## src/rtl/loop_sequencer.sv

```systemverilog
// loop_sequencer: two-level loop controller. An inner down counter runs from
// INNER_INIT to 0 once per outer pass; an outer down counter runs from
// OUTER_INIT to 0. One step strobe is issued per iteration. A step advances
// only when the datapath accepts it (step & ready). Completion is signalled by
// a one-cycle done pulse.
module loop_sequencer #(
   parameter int INNER_W    = 3,
   parameter int OUTER_W    = 4,
   parameter int INNER_INIT = 7,
   parameter int OUTER_INIT = 15
) (
   input  logic               clk,
   input  logic               rst,
   input  logic               start,
   input  logic               abort,
   input  logic               ready,
   output logic               step,
   output logic [INNER_W-1:0] inner_idx,
   output logic [OUTER_W-1:0] outer_idx,
   output logic               inner_last,
   output logic               busy,
   output logic               done
);

   typedef enum logic [1:0] {
      S_IDLE,
      S_LOAD,
      S_RUN,
      S_DONE
   } state_t;

   localparam logic [INNER_W-1:0] INNER_LOAD = INNER_W'(INNER_INIT);
   localparam logic [OUTER_W-1:0] OUTER_LOAD = OUTER_W'(OUTER_INIT);

   state_t             state, state_nxt;
   logic [INNER_W-1:0] inner_nxt;
   logic [OUTER_W-1:0] outer_nxt;

   // Next-state and next-index logic; abort overrides every other transition.
   always_comb begin
      // NOTE: every signal gets a default first so no path leaves it unassigned (no latch).
      state_nxt = state;
      inner_nxt = inner_idx;
      outer_nxt = outer_idx;
      case (state)
         S_IDLE: begin
            if (start && !abort) state_nxt = S_LOAD;
         end
         S_LOAD: begin
            if (abort) begin
               state_nxt = S_IDLE;
            end else begin
               inner_nxt = INNER_LOAD;
               outer_nxt = OUTER_LOAD;
               state_nxt = S_RUN;
            end
         end
         S_RUN: begin
            if (abort) begin
               state_nxt = S_IDLE;
            end else if (ready) begin
               if (inner_idx != '0) begin
                  inner_nxt = inner_idx - 1'b1;
               end else if (outer_idx != '0) begin
                  inner_nxt = INNER_LOAD;
                  outer_nxt = outer_idx - 1'b1;
               end else begin
                  // Final step accepted; indices stay at zero.
                  state_nxt = S_DONE;
               end
            end
         end
         S_DONE: begin
            state_nxt = S_IDLE;
         end
         default: begin
            state_nxt = S_IDLE;
         end
      endcase
   end

   // State and index registers with asynchronous active-low clear.
   always_ff @(posedge clk or negedge rst) begin
      if (!rst) begin
         state     <= S_IDLE;
         inner_idx <= '0;
         outer_idx <= '0;
      end else begin
         // NOTE: non-blocking assignments so all registers update from the same pre-edge values.
         state     <= state_nxt;
         inner_idx <= inner_nxt;
         outer_idx <= outer_nxt;
      end
   end

   // Outputs are pure decodes of registered state; none depends on ready.
   assign step       = (state == S_RUN);
   assign busy       = (state == S_LOAD) || (state == S_RUN);
   assign done       = (state == S_DONE);
   assign inner_last = step && (inner_idx == '0);

endmodule

```

## config.mk

```make
export PLATFORM = ihp-sg13g2
export DESIGN_NAME = loop_sequencer
export DESIGN_NICKNAME = d
export VERILOG_FILES = /design/src/rtl/loop_sequencer.sv
export SDC_FILE = /design/constraint.sdc
export NUM_CORES = 1
export LEC_CHECK = 0
export BUFFER_PORTS_ARGS = -buffer_cell sg13g2_buf_2
export CAP_MARGIN = 10
export CORE_AREA = 22 22 85 88
export DETAILED_ROUTE_END_ITERATION = 16
export DIE_AREA = 0 0 107 110
export MAX_ROUTING_LAYER = Metal4
export PLACE_DENSITY_LB_ADDON = 0.3
export SETUP_SLACK_MARGIN = 0.1
export SLEW_MARGIN = 20
export SYNTH_ARGS = -nofsm -noshare
export SYNTH_HDL_FRONTEND = slang
export SYNTH_SLANG_ARGS = --single-unit
```

## constraint.sdc

```tcl
create_clock -name clk -period 1.35 [get_ports clk]
set_clock_uncertainty 0.1 [all_clocks]
set_input_delay 0.3375 -clock clk [delete_from_list [all_inputs] [get_ports clk]]
set_output_delay 0.3375 -clock clk [all_outputs]
set_load 0.02 [all_outputs]
```

After elaboration in Yosys (flattened, before gate mapping)
Index checks and enable logic that the tools add are counted. W data, S select, Z words.

ROM bits: 0. Memory bits (writable): 0. Memories: 0. Bits in registers: 9. Latch bits: 0.

Divide/modulo/power cells: 0. Order comparisons: 0. Add/sub/neg operators: 2. Reduce and logical (&&, ||, !) cells: 12. Multipliers: 0. Muxes and demuxes: 19. Shift operators: 0. Equal/unequal tests: 13. Bitwise gates (word level): 0.

Operator list (number): $mux W4 (5); $mux W3 (5); $mux W2 (6); $ne A2 B2 Y1 const B (5); $ne A3 B3 Y1 const B (3); $pmux W2 S4 (1); $pmux W4 S2 (1); $pmux W3 S2 (1); $reduce_and A6 Y1 (1); $reduce_and A5 Y1 (1); $eq A2 B2 Y1 const B (2); $reduce_and A4 Y1 (1); $reduce_bool A4 Y1 (1); $sub A4 B1 Y4 const B (1); $logic_not A3 Y1 (1); $ne A3 B1 Y1 const B (1); $reduce_bool A3 Y1 (1); $sub A3 B1 Y3 const B (1); $eq A2 B1 Y1 const B (1); $logic_and A1 B1 Y1 (2); $logic_not A2 Y1 (1); $ne A2 B1 Y1 const B (1); $reduce_bool A2 Y1 (1); $logic_not A1 Y1 (1); $logic_or A1 B1 Y1 (1).

Longest topological paths before layout
Gate-level depths: netlist of run 1.

Depth after elaboration: 6. Mapped depth: 5. Mapped depth without buffers: 4.

Least setup slack after synthesis of run 1
Ideal clock, no wire load.

Path kind: flip-flop to output port. Start point: register state[1]. End point: output port inner_last. Buffers on the path: 1. Path slack: 273 ps. Required time: 912 ps. Arrival time: 640 ps. Stages on the path, launching flop included: 4. Cell sequence: dfrbpq_1 nor2b_2 buf_2 and2_1.

Word-level cells in the longest chain between the ends: 2.

RTL lines: start: declaration (RTL line 35) `state_t state, state_nxt;`; start signal: assignment (RTL line 90) `state <= state_nxt;`; $eq A2 B2 Y1 (RTL line 97) `assign step = (state == S_RUN);`; named net step (RTL line 17) `output logic step,`; $logic_and A1 B1 Y1 (RTL line 100) `assign inner_last = step && (inner_idx == '0);`; end: declaration (RTL line 20) `output logic inner_last,`.

The timed path passes the listed nets, and every way through them passes these cells.

Worst setup path after layout of run 1
Start point: register state[1]. End point: output port busy.

Word-level cells in the longest chain between the ends: 2. Elaborated cells between the ends (all ways): 3.

RTL lines: $eq A2 B1 Y1 / $eq A2 B2 Y1 (equally long branches) (RTL line 98) `assign busy = (state == S_LOAD) || (state == S_RUN);`; $logic_or A1 B1 Y1 * (RTL line 98); end: declaration (RTL line 21) `output logic busy,`.

Every way passes the cells marked *; elsewhere a longest branch is shown, timed or not.

==> flow_metrics.env, run 1 <==
export IMPL_peakVddDrop_uv=2530
export IMPL_synth_nets=61
export IMPL_drt_wl_total_um=1940
export IMPL_dieArea_mm2=0.0118
export IMPL_dpl_instance_area_mm2=0.00106
export IMPL_final_antenna_net_count=0
export IMPL_power_density_mw_per_mm2=629
export IMPL_postLayoutCoreUtil=0.291
export IMPL_critPathLaunchType="flip-flop"
export IMPL_ys_top_cells_by_count="9 x dfrbpq_1, 6 x o21ai_1, 5 x nand2_1, 5 x nand2b_1"
export IMPL_crit_arrival_ps=800
export IMPL_firstDrtPassIters=3
export IMPL_clock_sinks=9
export IMPL_cts_clk_slew_worst_paths_ps=60
export IMPL_initial_utilization=0.223
export IMPL_slew_violations=0
export IMPL_drt_iter0_markers=32
export IMPL_finalInstanceArea_mm2=0.00118
export IMPL_drc_errors=0
export IMPL_dpl_hpwl_um=1470
export IMPL_crit_type="reg2out"
export IMPL_yosysTopAreaCellShare=0.489
export IMPL_synth_most_common_cell="dfrbpq_1"
export IMPL_core_area_mm2=0.00404
export IMPL_fp_dieH_um=110
export IMPL_synth_simple_area_share=0.312
export IMPL_syn_inst=56
export IMPL_drt_vias_per_instance=5.65
export IMPL_synth_top_cell_by_area="dfrbpq_1"
export IMPL_syn2layout_area_growth_pct=30.6
export IMPL_metal4_length_um=13
export IMPL_cp_max_fo=5
export IMPL_hold_path_class="reg2reg"
export IMPL_taps=0
export IMPL_grt_max_degree=9
export IMPL_nets=89
export IMPL_synth_comb_area_leader="simple AND/OR/NAND/NOR gates"
export IMPL_synth_main_ff_cell="dfrbpq_1"
export IMPL_status="complete, no violations"
export IMPL_setup_tns_ps=0
export IMPL_rows=17
export IMPL_tightest_slew_ps=245
export IMPL_cp_required_ps=910
export IMPL_die_w_um=107
export IMPL_synth_warnings=1
export IMPL_rsz0062_at_grt="yes"
export IMPL_vias=469
export IMPL_ys_seq_area_frac=0.489
export IMPL_synth_mux_area_frac=0.0201
export IMPL_gr_total_overflow=0
export IMPL_drv_cap=0
export IMPL_insertion_delay_ps=160
export IMPL_synth_cell_types=21
export IMPL_place_congestion=0.567
export IMPL_dr_wl_metal3_um=830
export IMPL_wl_per_cell_um=23.3
export IMPL_cp_end_kind="output pin"
export IMPL_min_period_over_period=0.919
export IMPL_ys_top_cells_by_area="dfrbpq_1 49%, o21ai_1 6.0%, nand2b_1 5.0%"
export IMPL_fillers=289
export IMPL_grt_antenna_before_repair=0
export IMPL_synth_compound_area_frac=0.145
export IMPL_diodes=0
export IMPL_cts_buffers=3
export IMPL_root_buffer="buf_2"
export IMPL_grt_pass1_wl_um=2970
export IMPL_hold_viol_final=0
export IMPL_clock_fmax_ghz=0.806
export IMPL_period_needed_ps=1240
export IMPL_drt_metal2_wl_um=1090
export IMPL_cts_tree="done"
export IMPL_p_leak_uw=0.182
export IMPL_synth_cell_area_um2=902
export IMPL_grt_use_total=0.0336
export IMPL_avgSynthCellArea_um2=16.1
export IMPL_slew_headroom=0.902
export IMPL_drv_fanout=0
export IMPL_setup_viol=0
export IMPL_synth_xor_xnor_area_share=0
export IMPL_io_pins=16
export IMPL_cts_buffer_depth=2
export IMPL_grt_pass1_vias=486
export IMPL_ctsHtreeMaxLevel=1
export IMPL_final_layout_size_suffix_gt1_frac=0.301
export IMPL_ys_ff_latch=9
export IMPL_power_total_uw=740
export IMPL_numPortBuffers=15
-- flip-flops by register name (all words and copies together) (netlist names) --
name       count
outer_idx      4
inner_idx      3
state          2
-- critical path, stage by stage (launching register included) --
cell and delay [ps]:
dfrbpq_2 210, nor2b_2 140, buf_1 100, nand2b_1 80, buf_2 110
-- stage by stage --
| step | setup slack (ps) | hold slack, ps | cells |
|---|---|---|---|
| 2_1_floorplan | 273 | 240 | 56 |
| 3_3_place_gp | 190 | 216 | 74 |
| 3_5_place_dp | 184 | 216 | 74 |
| 4_1_cts | 107 | 230 | 81 |
| 5_1_grt | 35.5 | 217 | 83 |
| 6_report | 110 | 227 | 83 |
-- kinds of logic (layout without fill, tap and decap cells) --
kind of cell | count (synthesis) | count (layout)
and+or+nand+nor | 28 | 28
AOI/OAI and AO/OA | 13 | 13
DFF | 9 | 9
muxes | 1 | 1
buffers and inverters | 5 | 32
-- layout make-up --
type	count	area, um2	share of cell area
Clock buffer	3	27.2	0.0231
Inverter	4	21.8	0.0185
Multi-Input combinational cell	42	430	0.365
Clock inverter	1	5.44	0.00462
Sequential cell	9	443	0.376
Timing Repair Buffer	24	250	0.213
-- layout by cell type, fill, tap and decap left out, types with 3 or more instances in the layout --
cell / Yosys / routed
a21oi_1: 4 / 4
buf_1: 0 / 6
buf_2: 1 / 18
buf_8: 0 / 3
dfrbpq_1: 9 / 8
inv_1: 4 / 5
nand2_1: 5 / 5
nand2b_1: 5 / 5
nand4_1: 3 / 3
o21ai_1: 6 / 6
-- worst paths after layout --
check / from / end / slack [ps] / depth (start not counted)
worst max-delay path: state[1] / busy / 110 / 4
worst min-delay path: outer_idx[3] / outer_idx[3] / 230 / 2
worst max register to register: state[1] / outer_idx[1] / 170 / 5
worst min register to register: outer_idx[3] / outer_idx[3] / 230 / 2
max in group asynchronous: rst / outer_idx[1] / 600 / 2
min in group asynchronous: rst / state[1] / 240 / 1
-- layer usage --
| metal | vias to the layer above | share of wire | global-route usage |
|---|---|---|---|
| Metal2 | 206 | 0.56 | 0.0650 |
| Metal5 | - | 0 | - |
| Metal1 | 259 | - | - |
| Metal3 | 4 | 0.43 | 0.0354 |
| Metal4 | 0 | 0.0067 | 0 |
-- power by group --
group          switching, uW  total, uW  internal, uW
combinational           93.6        168          74.2
clock                   58.0        105          46.4
sequential              48.9        468           419
total                    201        740           540
-- what timing repair did --
| action | 4_1_cts | 5_1_grt |
|---|---|---|
| pin swaps | 1 | 0 |
| gates cloned | 0 | 0 |
| gates resized for setup | 2 | 4 |
| setup buffers | 3 | 2 |
| endpoints found under the setup margin | 3 | 3 |
| hold endpoints to repair | 0 | 0 |
| hold buffers | 0 | 0 |
Power figures use the tool's default switching activity.
==> run 2: changes to the inputs <==
==> constraint.sdc (replaced) <==
create_clock -name clk -period 1.5 [get_ports clk]
set_clock_uncertainty 0.1 [all_clocks]
set_input_delay 0.375 -clock clk [delete_from_list [all_inputs] [get_ports clk]]
set_output_delay 0.375 -clock clk [all_outputs]
set_load 0.02 [all_outputs]
==> run 2 against run 1 <==
  * Combinational power shrank 17%
  * Wire length grew 2.2%
  * Setup slack gained 74 ps
  * First-iteration DRC count grew 56%
  * Core utilization shrank 2.3 points
  * Sequential power shrank 10%
  * Die area is the same
  * Final cell count shrank 7.2%
  * Sequential cell count is the same
  * Critical endpoint is now step
  * Largest power group unchanged
==> flow_metrics.env, run 2 (synthesis gave the netlist of run 1 again) <==
export IMPL_cp_end_kind="output pin"
export IMPL_insertion_delay_ps=160
export IMPL_clock_fmax_ghz=0.760
export IMPL_fillers=293
export IMPL_p_leak_uw=0.186
export IMPL_p_int_uw=476
export IMPL_grt_use_total=0.0337
export IMPL_hp_start="outer_idx[3]"
export IMPL_cts_clk_slew_worst_paths_ps=60
export IMPL_rsz0062_at_grt="no"
export IMPL_cts_tree="done"
export IMPL_vias=448
export IMPL_die_w_um=107
export IMPL_drt_vias_per_instance=5.82
export IMPL_path_cells="nor2b_2, buf_1, buf_2"
export IMPL_cp_startpoint="state[1]"
export IMPL_p_sw_frac=0.274
export IMPL_place_congestion=0.566
export IMPL_grt_antenna_before_repair=0
export IMPL_ctsHtreeMaxLevel=1
export IMPL_p_seq_frac=0.640
export IMPL_crit_slowest_cell="dfrbpq_1"
export IMPL_grt_max_degree=8
export IMPL_clock_sinks=9
export IMPL_grt_pass1_vias=472
export IMPL_top_regs="outer_idx x4, inner_idx x3, state x2"
export IMPL_taps=0
export IMPL_cp_max_fo=6
export IMPL_dieArea_mm2=0.0118
export IMPL_p_clk_frac=0.148
export IMPL_power_density_mw_per_mm2=605
export IMPL_dpl_hpwl_um=1540
export IMPL_drt_wl_total_um=1980
export IMPL_mostFrequentLayoutCells="18 x buf_2, 9 x dfrbpq_1, 6 x o21ai_1"
export IMPL_gr_total_overflow=0
export IMPL_critPathLaunchType="flip-flop"
export IMPL_root_buffer="buf_2"
export IMPL_reg2reg_from="state[1]"
export IMPL_initial_utilization=0.223
export IMPL_nets=83
export IMPL_rows=17
export IMPL_largest_register_ffs=4
export IMPL_cts_buffers=3
export IMPL_drt_metal2_wl_um=1110
export IMPL_setup_viol=0
export IMPL_top_register="outer_idx"
export IMPL_setup_tns_ps=0
export IMPL_postLayoutCoreUtil=0.268
export IMPL_crit_arrival_ps=840
export IMPL_slew_headroom=0.891
export IMPL_dp_slack_ps=260
export IMPL_wl_per_cell_um=25.7
export IMPL_holdBufCountCts=0
export IMPL_metal4_length_um=13
export IMPL_period_needed_ps=1320
export IMPL_diodes=0
export IMPL_power_frac_comb=0.212
export IMPL_fp_dieH_um=110
export IMPL_hold_depth=2
export IMPL_cpPeakStageDelay_ps=230
export IMPL_cts_setup_buffers=0
export IMPL_hold_viol_final=0
export IMPL_final_layout_size_suffix_gt1_frac=0.273
export IMPL_reg2reg_depth=5
export IMPL_drt_iter0_markers=50
export IMPL_syn2layout_area_growth_pct=20.1
export IMPL_cp_required_ps=1020
export IMPL_routed_top_layer="Metal4"
export IMPL_crit_type="reg2out"
export IMPL_dr_wl_metal3_um=851
export IMPL_min_period_over_period=0.878
export IMPL_drc_errors=0
export IMPL_drv_fanout=0
export IMPL_slew_violations=0
export IMPL_drv_cap=0
export IMPL_firstDrtPassIters=3
export IMPL_layout_commonest_cell="buf_2"
export IMPL_cts_buffer_depth=2
export IMPL_io_pins=16
export IMPL_core_area_mm2=0.00404
export IMPL_status="complete, no violations"
export IMPL_peakVddDrop_uv=4730
export IMPL_tightest_slew_ps=273
export IMPL_ctsResizeCount=0
export IMPL_final_antenna_net_count=0
export IMPL_setup_slack_ps=183
export IMPL_numPortBuffers=15
export IMPL_grt_pass1_wl_um=2950
export IMPL_hold_path_class="reg2reg"
export IMPL_switchingPower_uw=180
## run 2: cell types whose count changed in the layout (fill, tap and decap cells not counted), sizes merged
cell / delta
buf: -6
## run 2: worst paths after layout
kind,slack [ps],to
hold / removal,230,outer_idx[3]
setup / recovery,180,step
max in group asynchronous,750,outer_idx[0]
hold reg to reg,230,outer_idx[3]
min in group asynchronous,330,state[1]
setup reg to reg,230,outer_idx[1]
## run 2: stage by stage
stage / instance area, um2 / hold WS [ps] / total power (uW) / instances
floorplan: 902 / 240 / 497 / 56
global placement: 1050 / 210 / 569 / 73
finish: 1080 / 232 / 656 / 77
global route: 1080 / 263 / 693 / 77
detailed placement: 1050 / 215 / 568 / 73
CTS: 1080 / 232 / 667 / 77
## run 2: metal layers
metal,GRT usage,vias up
Metal4,0,0
Metal1,-,245
Metal2,0.0650,199
Metal5,-,-
Metal3,0.0357,4
## run 2: final cells by class
| cell class | count | area [um2] | area share |
|---|---|---|---|
| clock buffer | 3 | 27.2 | 0.0251 |
| clock inverter | 1 | 5.44 | 0.00503 |
| inverter | 4 | 21.8 | 0.0201 |
| multi-input combinational | 42 | 430 | 0.397 |
| sequential | 9 | 441 | 0.407 |
| timing repair buffer | 18 | 158 | 0.146 |
## run 2: worst max-delay path: cells and delay by family (launching register included)
family                 cells  cell delay (ps)
buffers and inverters      2              280
DFF                        1              230
and+or+nand+nor            1              170
## run 2: power groups by stage
stage	sequential, uW	clock [uW]	combinational [uW]
after floorplan	445	0	52.1
after global placement	426	0	142
after detailed placement	426	0	142
after CTS	422	101	144
after global routing	428	110	155
final	420	97.1	139
